[config.mk]
export PLATFORM = ihp-sg13g2
export DESIGN_NAME = tank_drawer
export DESIGN_NICKNAME = d
export VERILOG_FILES = /design/src/rtl/tank_pkg.sv /design/src/rtl/tank_drawer_scan.sv /design/src/rtl/tank_drawer.sv
export SDC_FILE = /design/constraint.sdc
export NUM_CORES = 1
export LEC_CHECK = 0
export ABC_AREA = 1
export BUFFER_PORTS_ARGS = -buffer_cell sg13g2_buf_1
export CAP_MARGIN = 20
export CORE_MARGIN = 20
export CORE_UTILIZATION = 40
export CTS_BUF_LIST = sg13g2_buf_8
export DETAILED_ROUTE_END_ITERATION = 10
export GPL_TIMING_DRIVEN = 1
export PLACE_DENSITY = 0.63
export SKIP_CTS_REPAIR_TIMING = 1
export SLEW_MARGIN = 20
export SYNTH_ARGS = -nofsm -noshare
export SYNTH_HDL_FRONTEND = slang
export SYNTH_SLANG_ARGS = --single-unit
[constraint.sdc]
create_clock -name clk -period 1.6 [get_ports clk]
set_input_delay 0.4 -clock clk [delete_from_list [all_inputs] [get_ports clk]]
set_output_delay 0.4 -clock clk [all_outputs]
set_load 0.01 [all_outputs]
[src/rtl/tank_pkg.sv]
// Shared tank definitions: direction encodings, screen coordinate widths, default colours.
// Latency: none (constants and types only).
// Backpressure: not applicable. Also used by the movement controller and the bullet logic.
package tank_pkg;

   localparam int X_W = 8;
   localparam int Y_W = 7;

   // moving_direction[2] marks the direction field as valid
   localparam int DIR_VALID_BIT = 2;

   localparam logic [1:0] DIR_UP    = 2'd0;
   localparam logic [1:0] DIR_DOWN  = 2'd1;
   localparam logic [1:0] DIR_LEFT  = 2'd2;
   localparam logic [1:0] DIR_RIGHT = 2'd3;

   localparam logic [2:0] COL_TANK = 3'b010;
   localparam logic [2:0] COL_MARK = 3'b111;
   localparam logic [2:0] COL_BG   = 3'b000;

   typedef enum logic [2:0] {
      ST_IDLE,
      ST_REQ,
      ST_ERASE,
      ST_DRAW,
      ST_MARK,
      ST_FIN
   } draw_state_t;

endpackage

[src/rtl/tank_drawer_scan.sv]
// Row-major (col fastest) scanner over a SIZE x SIZE sprite, with a last-pixel flag.
// Latency: the counters advance one step per enabled cycle and wrap to (0,0) after the last pixel.
// Backpressure: with en=0 the position holds. Ports: clk, resetn, clear, en in; row, col, last out.
module sprite_scan #(
   parameter int SIZE = 9
) (
   input  logic       clk,
   input  logic       resetn,
   input  logic       clear,
   input  logic       en,
   output logic [3:0] row,
   output logic [3:0] col,
   output logic       last
);

   localparam logic [3:0] MAX = 4'(SIZE - 1);

   assign last = (row == MAX) && (col == MAX);

   always_ff @(posedge clk or negedge resetn) begin
      if (!resetn) begin
         row <= '0;
         col <= '0;
      end else if (clear) begin
         row <= '0;
         col <= '0;
      end else if (en) begin
         if (col == MAX) begin
            col <= '0;
            // Wrapping to (0,0) lets DRAW follow ERASE without a separate clear.
            row <= last ? 4'd0 : row + 4'd1;
         end else begin
            col <= col + 4'd1;
         end
      end
   end

endmodule

[src/rtl/tank_drawer.sv]
// Redraws one tank sprite whenever its position or facing changes: optional erase, then body, then marker.
// Latency: req rises one cycle after a change; each pixel appears one cycle after its granted cycle.
// Backpressure: grant=0 pauses the scan with plot low. Ports: clk/resetn, xpos/ypos/moving_direction, grant in; req, x_out/y_out/colour/plot, done out.
module tank_drawer
   import tank_pkg::*;
#(
   parameter int         TANK_SIZE   = 9,
   parameter logic [2:0] TANK_COLOUR = COL_TANK,
   parameter logic [2:0] MARK_COLOUR = COL_MARK,
   parameter logic [2:0] BG_COLOUR   = COL_BG
) (
   input  logic           clk,
   input  logic           resetn,
   input  logic [X_W-1:0] xpos,
   input  logic [Y_W-1:0] ypos,
   input  logic [2:0]     moving_direction,
   input  logic           grant,
   output logic           req,
   output logic [X_W-1:0] x_out,
   output logic [Y_W-1:0] y_out,
   output logic [2:0]     colour,
   output logic           plot,
   output logic           done
);

   localparam logic [X_W-1:0] HX = X_W'((TANK_SIZE - 1) / 2);
   localparam logic [X_W-1:0] EX = X_W'(TANK_SIZE - 1);
   localparam logic [Y_W-1:0] HY = Y_W'((TANK_SIZE - 1) / 2);
   localparam logic [Y_W-1:0] EY = Y_W'(TANK_SIZE - 1);

   draw_state_t state, state_nxt;

   logic [1:0]     face, face_eff;
   logic [X_W-1:0] drawn_x, new_x, mark_x, x_nxt;
   logic [Y_W-1:0] drawn_y, new_y, mark_y, y_nxt;
   logic [1:0]     drawn_face, new_face;
   logic           drawn_valid;
   logic           dirty, latch;
   logic           plot_nxt;
   logic [2:0]     colour_nxt;
   logic [3:0]     row, col;
   logic           last, scan_en, scan_clr;

   // Facing as it will be after this edge, so a direction change is picked up
   // with the same one-cycle latency as a position change.
   assign face_eff = moving_direction[DIR_VALID_BIT] ? moving_direction[1:0] : face;

   assign dirty = !drawn_valid || (xpos != drawn_x) || (ypos != drawn_y) ||
                  (face_eff != drawn_face);

   assign scan_clr = (state == ST_IDLE);

   sprite_scan #(.SIZE(TANK_SIZE)) u_scan (
      .clk    (clk),
      .resetn (resetn),
      .clear  (scan_clr),
      .en     (scan_en),
      .row    (row),
      .col    (col),
      .last   (last)
   );

   always_comb begin
      mark_x = new_x + HX;
      mark_y = new_y;
      case (new_face)
         DIR_UP:    begin mark_x = new_x + HX; mark_y = new_y;      end
         DIR_DOWN:  begin mark_x = new_x + HX; mark_y = new_y + EY; end
         DIR_LEFT:  begin mark_x = new_x;      mark_y = new_y + HY; end
         default:   begin mark_x = new_x + EX; mark_y = new_y + HY; end
      endcase
   end

   always_ff @(posedge clk or negedge resetn) begin
      if (!resetn) state <= ST_IDLE;
      else         state <= state_nxt;
   end

   always_comb begin
      state_nxt  = state;
      latch      = 1'b0;
      scan_en    = 1'b0;
      plot_nxt   = 1'b0;
      x_nxt      = x_out;
      y_nxt      = y_out;
      colour_nxt = colour;
      case (state)
         ST_IDLE: begin
            if (dirty) begin
               latch     = 1'b1;
               state_nxt = ST_REQ;
            end
         end
         ST_REQ: begin
            if (grant) state_nxt = drawn_valid ? ST_ERASE : ST_DRAW;
         end
         ST_ERASE: begin
            if (grant) begin
               scan_en    = 1'b1;
               plot_nxt   = 1'b1;
               x_nxt      = drawn_x + {4'b0000, col};
               y_nxt      = drawn_y + {3'b000, row};
               colour_nxt = BG_COLOUR;
               if (last) state_nxt = ST_DRAW;
            end
         end
         ST_DRAW: begin
            if (grant) begin
               scan_en    = 1'b1;
               plot_nxt   = 1'b1;
               x_nxt      = new_x + {4'b0000, col};
               y_nxt      = new_y + {3'b000, row};
               colour_nxt = TANK_COLOUR;
               if (last) state_nxt = ST_MARK;
            end
         end
         ST_MARK: begin
            if (grant) begin
               plot_nxt   = 1'b1;
               x_nxt      = mark_x;
               y_nxt      = mark_y;
               colour_nxt = MARK_COLOUR;
               state_nxt  = ST_FIN;
            end
         end
         ST_FIN:  state_nxt = ST_IDLE;
         default: state_nxt = ST_IDLE;
      endcase
   end

   always_ff @(posedge clk or negedge resetn) begin
      if (!resetn) begin
         req         <= 1'b0;
         plot        <= 1'b0;
         done        <= 1'b0;
         x_out       <= '0;
         y_out       <= '0;
         colour      <= '0;
         face        <= DIR_UP;
         new_x       <= '0;
         new_y       <= '0;
         new_face    <= DIR_UP;
         drawn_x     <= '0;
         drawn_y     <= '0;
         drawn_face  <= DIR_UP;
         drawn_valid <= 1'b0;
      end else begin
         req    <= (state_nxt == ST_REQ) || (state_nxt == ST_ERASE) ||
                   (state_nxt == ST_DRAW) || (state_nxt == ST_MARK);
         plot   <= plot_nxt;
         done   <= (state == ST_FIN);
         x_out  <= x_nxt;
         y_out  <= y_nxt;
         colour <= colour_nxt;
         face   <= face_eff;
         if (latch) begin
            new_x    <= xpos;
            new_y    <= ypos;
            new_face <= face_eff;
         end
         if (state == ST_FIN) begin
            drawn_x     <= new_x;
            drawn_y     <= new_y;
            drawn_face  <= new_face;
            drawn_valid <= 1'b1;
         end
      end
   end

endmodule

==> results of run 1 <==
==> layout by cell type, fill, tap and decap left out <==
cell	instances
xnor2_1	11
nand2_1	73
and3_1	1
a22oi_1	18
a221oi_1	4
nor2_2	4
buf_8	23
nand3_1	21
nand4_1	4
buf_1	90
inv_4	1
nor2b_1	4
a21o_1	3
xor2_1	3
a21oi_2	1
inv_1	90
nand3b_1	2
buf_2	10
o21ai_1	49
nand2b_1	11
nor2_1	44
dfrbpq_2	2
a21oi_1	36
nand2_2	9
nor3_1	14
buf_4	2
dfrbpq_1	66
nor4_1	2
mux2_1	2
==> worst reg2reg max path: stages, from the launching register on <==
cell and delay (ns):
dfrbpq_2 0.20, inv_4 0.03, nand3_1 0.12, buf_8 0.12, o21ai_1 0.18, nand2_2 0.10
o21ai_1 0.13, nand2_1 0.07, nand2b_1 0.07, nand2_2 0.05, nand2_2 0.05, nand3b_1 0.11
nand2b_1 0.06, nand3_1 0.07, nand2_1 0.04, nand2_1 0.04
==> kinds of logic after synthesis <==
group	synth area share, %
AND/OR/NAND/NOR	22.4
buffers and inverters	9.68
flip-flops	48.7
XOR/XNOR	2.97
AO/OA/AOI/OAI	15.7
multiplexers	0.531
==> flip-flops by register name, summed over array words and instances (netlist names), 3 cells and up <==
name        cells
drawn_x         8
new_x           8
x_out           8
u_scan.row      4
u_scan.col      4
drawn_y         7
new_y           7
y_out           7
state           3
==> routing by layer <==
metal | track usage [%] | share of wire [%] | up-vias
Metal1 | - | - | 1849
Metal2 | 15.6 | 49 | 1564
Metal3 | 11.6 | 48 | 79
Metal4 | 0 | 3.1 | 0
Metal5 | 0 | 0 | -
==> power by group through the flow <==
| stage | logic [µW] | registers [µW] | clock network [µW] |
|---|---|---|---|
| after floorplan | 1390 | 3270 | 0 |
| after global placement | 2000 | 3310 | 0 |
| after detailed placement | 2030 | 3320 | 0 |
| after CTS | 2040 | 3300 | 1320 |
| after global routing | 2350 | 3350 | 1390 |
| final | 2070 | 3300 | 1290 |
==> per-stage QoR <==
step                      TNS [ns]  worst slack, ns
after global placement     -0.0433          -0.0232
after floorplan                  0            0.140
final                            0           0.0461
after detailed placement    -0.865          -0.0828
after global routing        -0.526           -0.127
after CTS                        0           0.0171
==> worst max-delay path by stage <==
stage	cells past startpoint	startpoint	slack (ns)	endpoint
after detailed placement	12	ypos[1]	-0.08	req$_DFF_PN0_
after global placement	11	xpos[2]	-0.02	req$_DFF_PN0_
after global routing	15	state[2]$_DFF_PN0_	-0.13	y_out[6]$_DFFE_PN0P_
final	15	state[2]$_DFF_PN0_	0.05	y_out[6]$_DFFE_PN0P_
after floorplan	16	state[0]$_DFF_PN0_	0.14	x_out[7]$_DFFE_PN0P_
after CTS	15	state[2]$_DFF_PN0_	0.02	y_out[6]$_DFFE_PN0P_
==> area by class of cell <==
type,instances,area (µm²)
fillers,981,8270
repair buffers,108,914
clock inverters,12,65.3
multi-input cells,316,2860
clock buffers,17,401
inverters,79,435
flip-flops and latches,68,3330
==> results_dict.tcl, run 1 <==
set metrics [dict create \
    swShare_pct 29.4 \
    synthTopCellsByArea "dfrbpq_1 (49%), nand2_1 (8.0%), o21ai_1 (6.5%)" \
    relSlewSlack_pct 86.1 \
    critical-path-top-delay-family "simple AND/OR/NAND/NOR gates" \
    ys_seq_elements 68 \
    seqPwrFrac_pct 49.5 \
    netlist_instances 485 \
    routabilityCongestion 0.486 \
    fp.dieW_um 171 \
    period_needed_ns 1.55 \
    start_kind "flip-flop" \
    cp_num_buf_inv 2 \
    synth_top_area_cell "dfrbpq_1" \
    cts_root_buffer "buf_8" \
    core_area_um2 16300 \
    grtUsageTotal_pct 6.70 \
    ys_seq_area_share_pct 48.7 \
    die_area_um2 29200 \
    whs_endpoint "x_out[2]$_DFFE_PN0P_" \
    ant_nets 0 \
    h-tree-depth 4 \
    wl_metal3_um 6610 \
    cts_buffer_depth 2 \
    start_util_pct 42.0 \
    peakVddDrop_mv 8.19 \
    crit_path_max_incr_delay_ns 0.20 \
    dr.pass1.iters 4 \
    finalInstanceArea_um2 8020 \
    grt_max_degree 17 \
    rows 33 \
    report.final.slew_viol_count 0 \
    rsz0062_at_grt "yes" \
    grt_pass1_wl_um 21600 \
    maxCapViolCount 0 \
    min_path_type "reg2reg" \
    yosysMostFrequentCell "inv_1" \
    setup_violations 0 \
    post-route-util_pct 49.2 \
    fin_hold_ws_ns 0.290 \
    violations "max-fanout violations" \
    wl_metal4_um 426 \
    critPathKind "reg2reg" \
    finClkSkew_ns 0.00396 \
    syn-num-nets 506 \
    placed_cell_area_um2 7460 \
    grt_overflow 0 \
    place_inst 563 \
    hpwl_um 11200 \
    switching_power_uw 1960 \
    period_share_pct 97.1 \
    numClockSinks 68 \
    drt-metal2-wl_um 6770 \
    layout.cells.non_filler 600 \
    drv_fanout 1 \
    synthTopCellsByCount "inv_1 (78), nand2_1 (75), dfrbpq_1 (68)" \
    critPathRequiredTime_ns 1.71 \
    grt_pass1_vias 3500 \
    end_kind "flip-flop" \
    combPwrFrac_pct 31.1 \
    cp_slowest_cell "dfrbpq_2" \
    routed_wl_um 13800 \
    r2r_start "state[2]$_DFF_PN0_" \
    ys.warnings.count 1 \
    drtIter0Drc 191 \
    well_tap_count 0 \
    synth_cell_type_count 29 \
    yosysTopAreaCellShare_pct 48.7 \
    antenna_cells 0 \
    grt_antenna_before_repair 0 \
    r2r_cells 15 \
    path_clk_slew_ns 0.03 \
    area_delta_synth_final_pct 17.2 \
    rrSetupSlack_ns 0.05 \
    clock_power_share_pct 19.4 \
    cts_tree "done" \
    wire_per_inst_um 23.0 \
    drc 0 \
    viasPerCell 5.82 \
    cp_max_fo 5 \
    synth_area_per_cell_um2 14.1 \
    ios 42 \
    clock_latency_ns 0.23 \
    synth_flop_cell "dfrbpq_1" \
    p_leak_uw 0.555 \
    io_buffer_count 41 \
    hold_depth 2 \
    r2r_end "y_out[6]$_DFFE_PN0P_" \
    max_freq_mhz 644 \
    num-nets-final 611 \
    via_count 3492 \
    arrival_ns 1.67 \
    die_y_um 171 \
    power.density_nw_per_um2 832 \
    outcome "finished with violations" \
    crit_chain "inv_4, nand3_1, buf_8, o21ai_1, nand2_2, o21ai_1, nand2_1, nand2b_1, nand2_2, nand2_2, nand3b_1, nand2b_1, nand3_1, nand2_1, nand2_1" \
    worst_slew_pin_slew_ns 0.347 \
    cts_buffers 17 \
    total_power_uw 6670 \
    synth.cell_area_um2 6840 \
    min_from "x_out[2]$_DFFE_PN0P_" \
    drive_gt1_share_pct 8.67 \
    hold_viol_final 0 \
    p_int_uw 4700 \
]
Power figures use the tool's default switching activity.
==> run 2, diff against run 1 <==
- CORE_UTILIZATION: 40 -> 60
- CTS_CLUSTER_SIZE: unset -> 4
- PLACE_DENSITY: 0.63 -> 0.87
==> run 2 against run 1 <==
  * The run ends with max-fanout violations, negative setup slack unresolved
  * Maximum frequency shrank 4.5%
  * Worst setup slack lost 0.074 ns
  * Cell count grew 0.17%
  * Combinational power grew 4%
  * Wire length is essentially flat
  * Die area shrank 26%
  * Register-to-register slack lost 0.07 ns
  * Clock skew grew 0.0045 ns
  * Critical path depth grew 1
  * Utilization grew 25 points
  * Non-clock buffer count grew 1
  * Via count grew 4.6%
  * Critical path type unchanged
  * Highest routed layer is now Metal5
==> results_dict.tcl, run 2 (synthesis gave the netlist of run 1 again) <==
set metrics [dict create \
    outcome "finished with violations" \
    violations "max-fanout violations, negative setup slack" \
    start_util_pct 62.9 \
    routed_wl_um 13800 \
    min_from "x_out[2]$_DFFE_PN0P_" \
    critPathRequiredTime_ns 1.71 \
    switching_power_uw 2020 \
    final_cell_mix "inv_1 (90), buf_1 (86), nand2_1 (71)" \
    hold_viol_final 0 \
    period_share_pct 102 \
    grt_pass1_vias 3462 \
    grt_antenna_before_repair 0 \
    final_common_cell "inv_1" \
    relSlewSlack_pct 87.9 \
    seqPwrFrac_pct 48.9 \
    num-nets-final 612 \
    grt_pass1_wl_um 21600 \
    max_freq_mhz 614 \
    grt_max_degree 17 \
    peakVddDrop_mv 9.29 \
    p_int_uw 4740 \
    setup_violations 2 \
    cts_buffer_depth 2 \
    drc 0 \
    fillers 487 \
    clock_power_share_pct 19.2 \
    die_area_um2 21500 \
    die_y_um 147 \
    swShare_pct 29.9 \
    ant_nets 0 \
    rrSetupSlack_ns -0.03 \
    finalInstanceArea_um2 8050 \
    start_kind "flip-flop" \
    end_kind "flip-flop" \
    finClkSkew_ns 0.00841 \
    ios 42 \
    io_buffer_count 41 \
    well_tap_count 0 \
    p_leak_uw 0.231 \
    worst_slew_pin_slew_ns 0.303 \
    dp_slack_ns -0.0633 \
    core_area_um2 10900 \
    cts_root_buffer "buf_8" \
    numClockSinks 68 \
    grt_overflow 0 \
    top_regs "drawn_x (8), new_x (8), x_out (8)" \
    drtIter0Drc 240 \
    r2r_start "state[2]$_DFF_PN0_" \
    viasPerCell 6.08 \
    report.final.slew_viol_count 0 \
    antenna_cells 0 \
    combPwrFrac_pct 32.0 \
    maxCapViolCount 0 \
    period_needed_ns 1.63 \
    drive_gt1_share_pct 9.65 \
    dr.pass1.iters 4 \
    routabilityCongestion 0.481 \
    whs_endpoint "x_out[2]$_DFFE_PN0P_" \
    rsz0062_at_grt "yes" \
    cts_tree "done" \
    h-tree-depth 4 \
    power.density_nw_per_um2 839 \
    path_clk_slew_ns 0.03 \
    grtUsageTotal_pct 8.82 \
    via_count 3653 \
    hpwl_um 10500 \
    r2r_cells 16 \
    critPathKind "reg2reg" \
    cts_buffers 17 \
    cp_max_fo 7 \
    arrival_ns 1.73 \
    wire_per_inst_um 23.0 \
    min_path_type "reg2reg" \
    area_delta_synth_final_pct 17.7 \
    setup_slack_ns -0.0280 \
    drv_fanout 1 \
    placed_cell_area_um2 7420 \
    rows 27 \
    fp.dieW_um 147 \
    hold_depth 2 \
    r2r_end "x_out[7]$_DFFE_PN0P_" \
    clock_latency_ns 0.23 \
]
[run 2: cell types whose count changed in the layout (fill, tap and decap cells not counted), sizes merged]
cell  change
buf       +1
[run 2: critical path, stage by stage (launching register included)]
cell and delay (ns):
dfrbpq_2 0.19, inv_4 0.03, nand3_1 0.15, buf_8 0.13, buf_8 0.08, nand2_2 0.03, o21ai_1 0.07, xnor2_1 0.13
nand2_2 0.08, nand2_2 0.05, nand2_2 0.06, nand2_2 0.05, nand3_1 0.16, nor2_2 0.11, nand2_2 0.06, nand3_1 0.05
a21oi_2 0.06
[run 2: worst max-delay path by stage]
stage,startpoint,end,slack [ns],cells past startpoint
after detailed placement,state[2]$_DFF_PN0_,x_out[7]$_DFFE_PN0P_,-0.06,16
after global routing,state[2]$_DFF_PN0_,y_out[6]$_DFFE_PN0P_,-0.13,16
after floorplan,state[0]$_DFF_PN0_,x_out[7]$_DFFE_PN0P_,0.14,16
final,state[2]$_DFF_PN0_,x_out[7]$_DFFE_PN0P_,-0.03,16
after CTS,state[2]$_DFF_PN0_,x_out[7]$_DFFE_PN0P_,-0.11,16
after global placement,state[2]$_DFF_PN0_,y_out[6]$_DFFE_PN0P_,0.06,15
[run 2: layout make-up]
class / count / area (µm²) / area share, %
clock buffer: 17 / 401 / 4.98
clock inverter: 12 / 65.3 / 0.812
inverter: 79 / 435 / 5.41
multi-input combinational: 316 / 2880 / 35.8
sequential: 68 / 3330 / 41.4
timing repair buffer: 109 / 936 / 11.6
[run 2: power groups by stage]
| stage | Clock [µW] | Combinational (µW) | Sequential, µW |
|---|---|---|---|
| floorplan | 0 | 1390 | 3270 |
| global placement | 0 | 1890 | 3290 |
| detailed placement | 0 | 1980 | 3320 |
| CTS | 1300 | 2000 | 3300 |
| global route | 1380 | 2390 | 3350 |
| finish | 1300 | 2160 | 3300 |
[run 2: layer usage]
metal | share of wire (%) | up-vias | track usage, % | routed length [µm]
Metal1 | - | 1853 | - | -
Metal2 | 51 | 1653 | 22.8 | 7080
Metal3 | 43 | 142 | 13.4 | 5950
Metal4 | 5.2 | 5 | 0.279 | 719
Metal5 | 0.38 | - | 0 | 52
[run 2: per-stage QoR]
| step | utilization (%) | instances | TNS [ns] | hold slack, ns | power [µW] |
|---|---|---|---|---|---|
| 4_1_cts | 72.5 | 588 | -0.310 | 0.294 | 6600 |
| 6_report | 74.0 | 601 | -0.0558 | 0.291 | 6760 |
| 3_5_place_dp | 68.2 | 559 | -0.155 | 0.284 | 5300 |
| 3_3_place_gp | 68.2 | 558 | 0 | 0.278 | 5190 |
| 2_1_floorplan | - | 485 | 0 | 0.268 | 4660 |
| 5_1_grt | 74.0 | 601 | -0.441 | 0.307 | 7110 |
==> run 3, diff against run 2 <==
- CORE_ASPECT_RATIO: unset -> 0.75
==> run 3 against run 2 <==
  * The flow still finishes with violations (max-fanout violations, negative setup slack)
  * First-iteration DRC count grew 7.9%
  * Sequential share of layout area grew 0.079 points
  * Via count increased by 1.1%
  * Total power up 0.20%
  * Hold slack lost 0.00072 ns
  * Sequential cell count did not move
  * Maximum frequency is 0.18% lower
  * Register-to-register slack about the same
  * Critical path type unchanged
==> results_dict.tcl, run 3 (synthesis gave the netlist of run 1 again) <==
set metrics [dict create \
    wire_per_inst_um 23.7 \
    num-nets-final 618 \
    grt_overflow 0 \
    hold_viol_final 0 \
    final_cell_mix "buf_1 (98), inv_1 (90), nand2_1 (74)" \
    dp_slack_ns -0.0402 \
    clock_latency_ns 0.23 \
    power.density_nw_per_um2 842 \
    period_share_pct 102 \
    crit_path_max_incr_delay_ns 0.20 \
    ios 42 \
    arrival_ns 1.73 \
    die_y_um 132 \
    setup_slack_ns -0.0309 \
    area_delta_synth_final_pct 17.5 \
    drv_fanout 1 \
    finalInstanceArea_um2 8040 \
    rows 23 \
    rsz0062_at_grt "yes" \
    wl_metal3_um 6180 \
    fp.dieW_um 163 \
    cts_buffer_depth 2 \
    grt_max_degree 17 \
    grt_antenna_before_repair 0 \
    top_regs "drawn_x (8), new_x (8), x_out (8)" \
    io_buffer_count 41 \
    final_common_cell "buf_1" \
    viasPerCell 6.08 \
    p_leak_uw 0.215 \
    path_clk_slew_ns 0.03 \
    grt_pass1_vias 3551 \
    max_freq_mhz 613 \
    dr.pass1.iters 5 \
    routabilityCongestion 0.503 \
    drtIter0Drc 259 \
    ant_nets 0 \
    cp_slowest_cell "dfrbpq_2" \
    grt_pass1_wl_um 21700 \
    drt-metal2-wl_um 7240 \
    core_area_um2 10700 \
    hpwl_um 10900 \
    setup_violations 4 \
    crit_chain "inv_4, nand3_1, buf_4, buf_8, buf_8, o21ai_1, nor2_1, o21ai_1, nand2_1, nand2b_1, nand2_1, nand2_2, nand2_1, nand2_1, nand3_1, a22oi_1" \
    h-tree-depth 4 \
    drive_gt1_share_pct 8.07 \
    cts_root_buffer "buf_8" \
    drc 0 \
    cts_buffers 17 \
    well_tap_count 0 \
    start_kind "flip-flop" \
    outcome "finished with violations" \
    numClockSinks 68 \
    routed_wl_um 14400 \
    cp_max_fo 6 \
    min_path_type "reg2reg" \
    wl_metal4_um 924 \
    end_kind "flip-flop" \
    relSlewSlack_pct 88.3 \
    worst_slew_pin_slew_ns 0.294 \
    cp_common_cell "nand2_1" \
    critPathKind "reg2reg" \
    via_count 3693 \
    cts_tree "done" \
    placed_cell_area_um2 7380 \
    maxCapViolCount 0 \
    start_util_pct 64.0 \
    peakVddDrop_mv 13.3 \
    report.final.slew_viol_count 0 \
    critPathRequiredTime_ns 1.69 \
    violations "max-fanout violations, negative setup slack" \
    period_needed_ns 1.63 \
    antenna_cells 0 \
    grtUsageTotal_pct 8.89 \
    finClkSkew_ns 0.00418 \
    die_area_um2 21600 \
]
## run 3: power by group
group / internal [µW] / switching, µW / total, µW
combinational: 873 / 1290 / 2160
sequential: 3040 / 269 / 3310
clock: 794 / 504 / 1300
total: 4700 / 2060 / 6770
## run 3: final timing paths
path	startpoint	end	slack, ns	cells past startpoint
worst min register to register	x_out[2]$_DFFE_PN0P_	x_out[2]$_DFFE_PN0P_	0.29	2
max in group asynchronous	resetn	done$_DFF_PN0_	0.71	3
worst max-delay path	state[2]$_DFF_PN0_	y_out[5]$_DFFE_PN0P_	-0.03	16
worst max register to register	state[2]$_DFF_PN0_	y_out[5]$_DFFE_PN0P_	-0.03	16
min in group asynchronous	resetn	new_x[4]$_DFFE_PN0P_	0.51	1
worst min-delay path	x_out[2]$_DFFE_PN0P_	x_out[2]$_DFFE_PN0P_	0.29	2
## run 3: cell type report
| type | instances | area, µm² |
|---|---|---|
| sequential | 68 | 3330 |
| multi-input combinational | 316 | 2860 |
| fill | 485 | 2650 |
| timing repair buffer | 115 | 943 |
| inverter | 79 | 435 |
| clock buffer | 17 | 401 |
| clock inverter | 12 | 65.3 |
## run 3: per-layer routing
metal   vias up  share of wire (%)  GRT usage (%)
Metal1     1866                  -              -
Metal2     1651                 50           21.6
Metal3      170                 43           14.5
Metal4        6                6.4          0.358
Metal5        -               0.25              0
## run 3: critical path: cells and delay by family, from the launching register on
family                 cells  cell delay (ns)
AND/OR/NAND/NOR            9             0.66
AO/OA/AOI/OAI              3             0.34
buffers and inverters      4             0.30
flip-flops                 1             0.20
## run 3: per-stage QoR
step	std cells	util [%]	hold WS [ns]	power [µW]	setup TNS, ns
floorplan	485	-	0.268	4660	0
global placement	561	69.1	0.278	5200	0
detailed placement	561	69.1	0.288	5280	-0.0619
CTS	590	73.5	0.296	6600	-0.0922
global route	607	75.2	0.309	7110	-0.811
finish	607	75.2	0.291	6770	-0.102
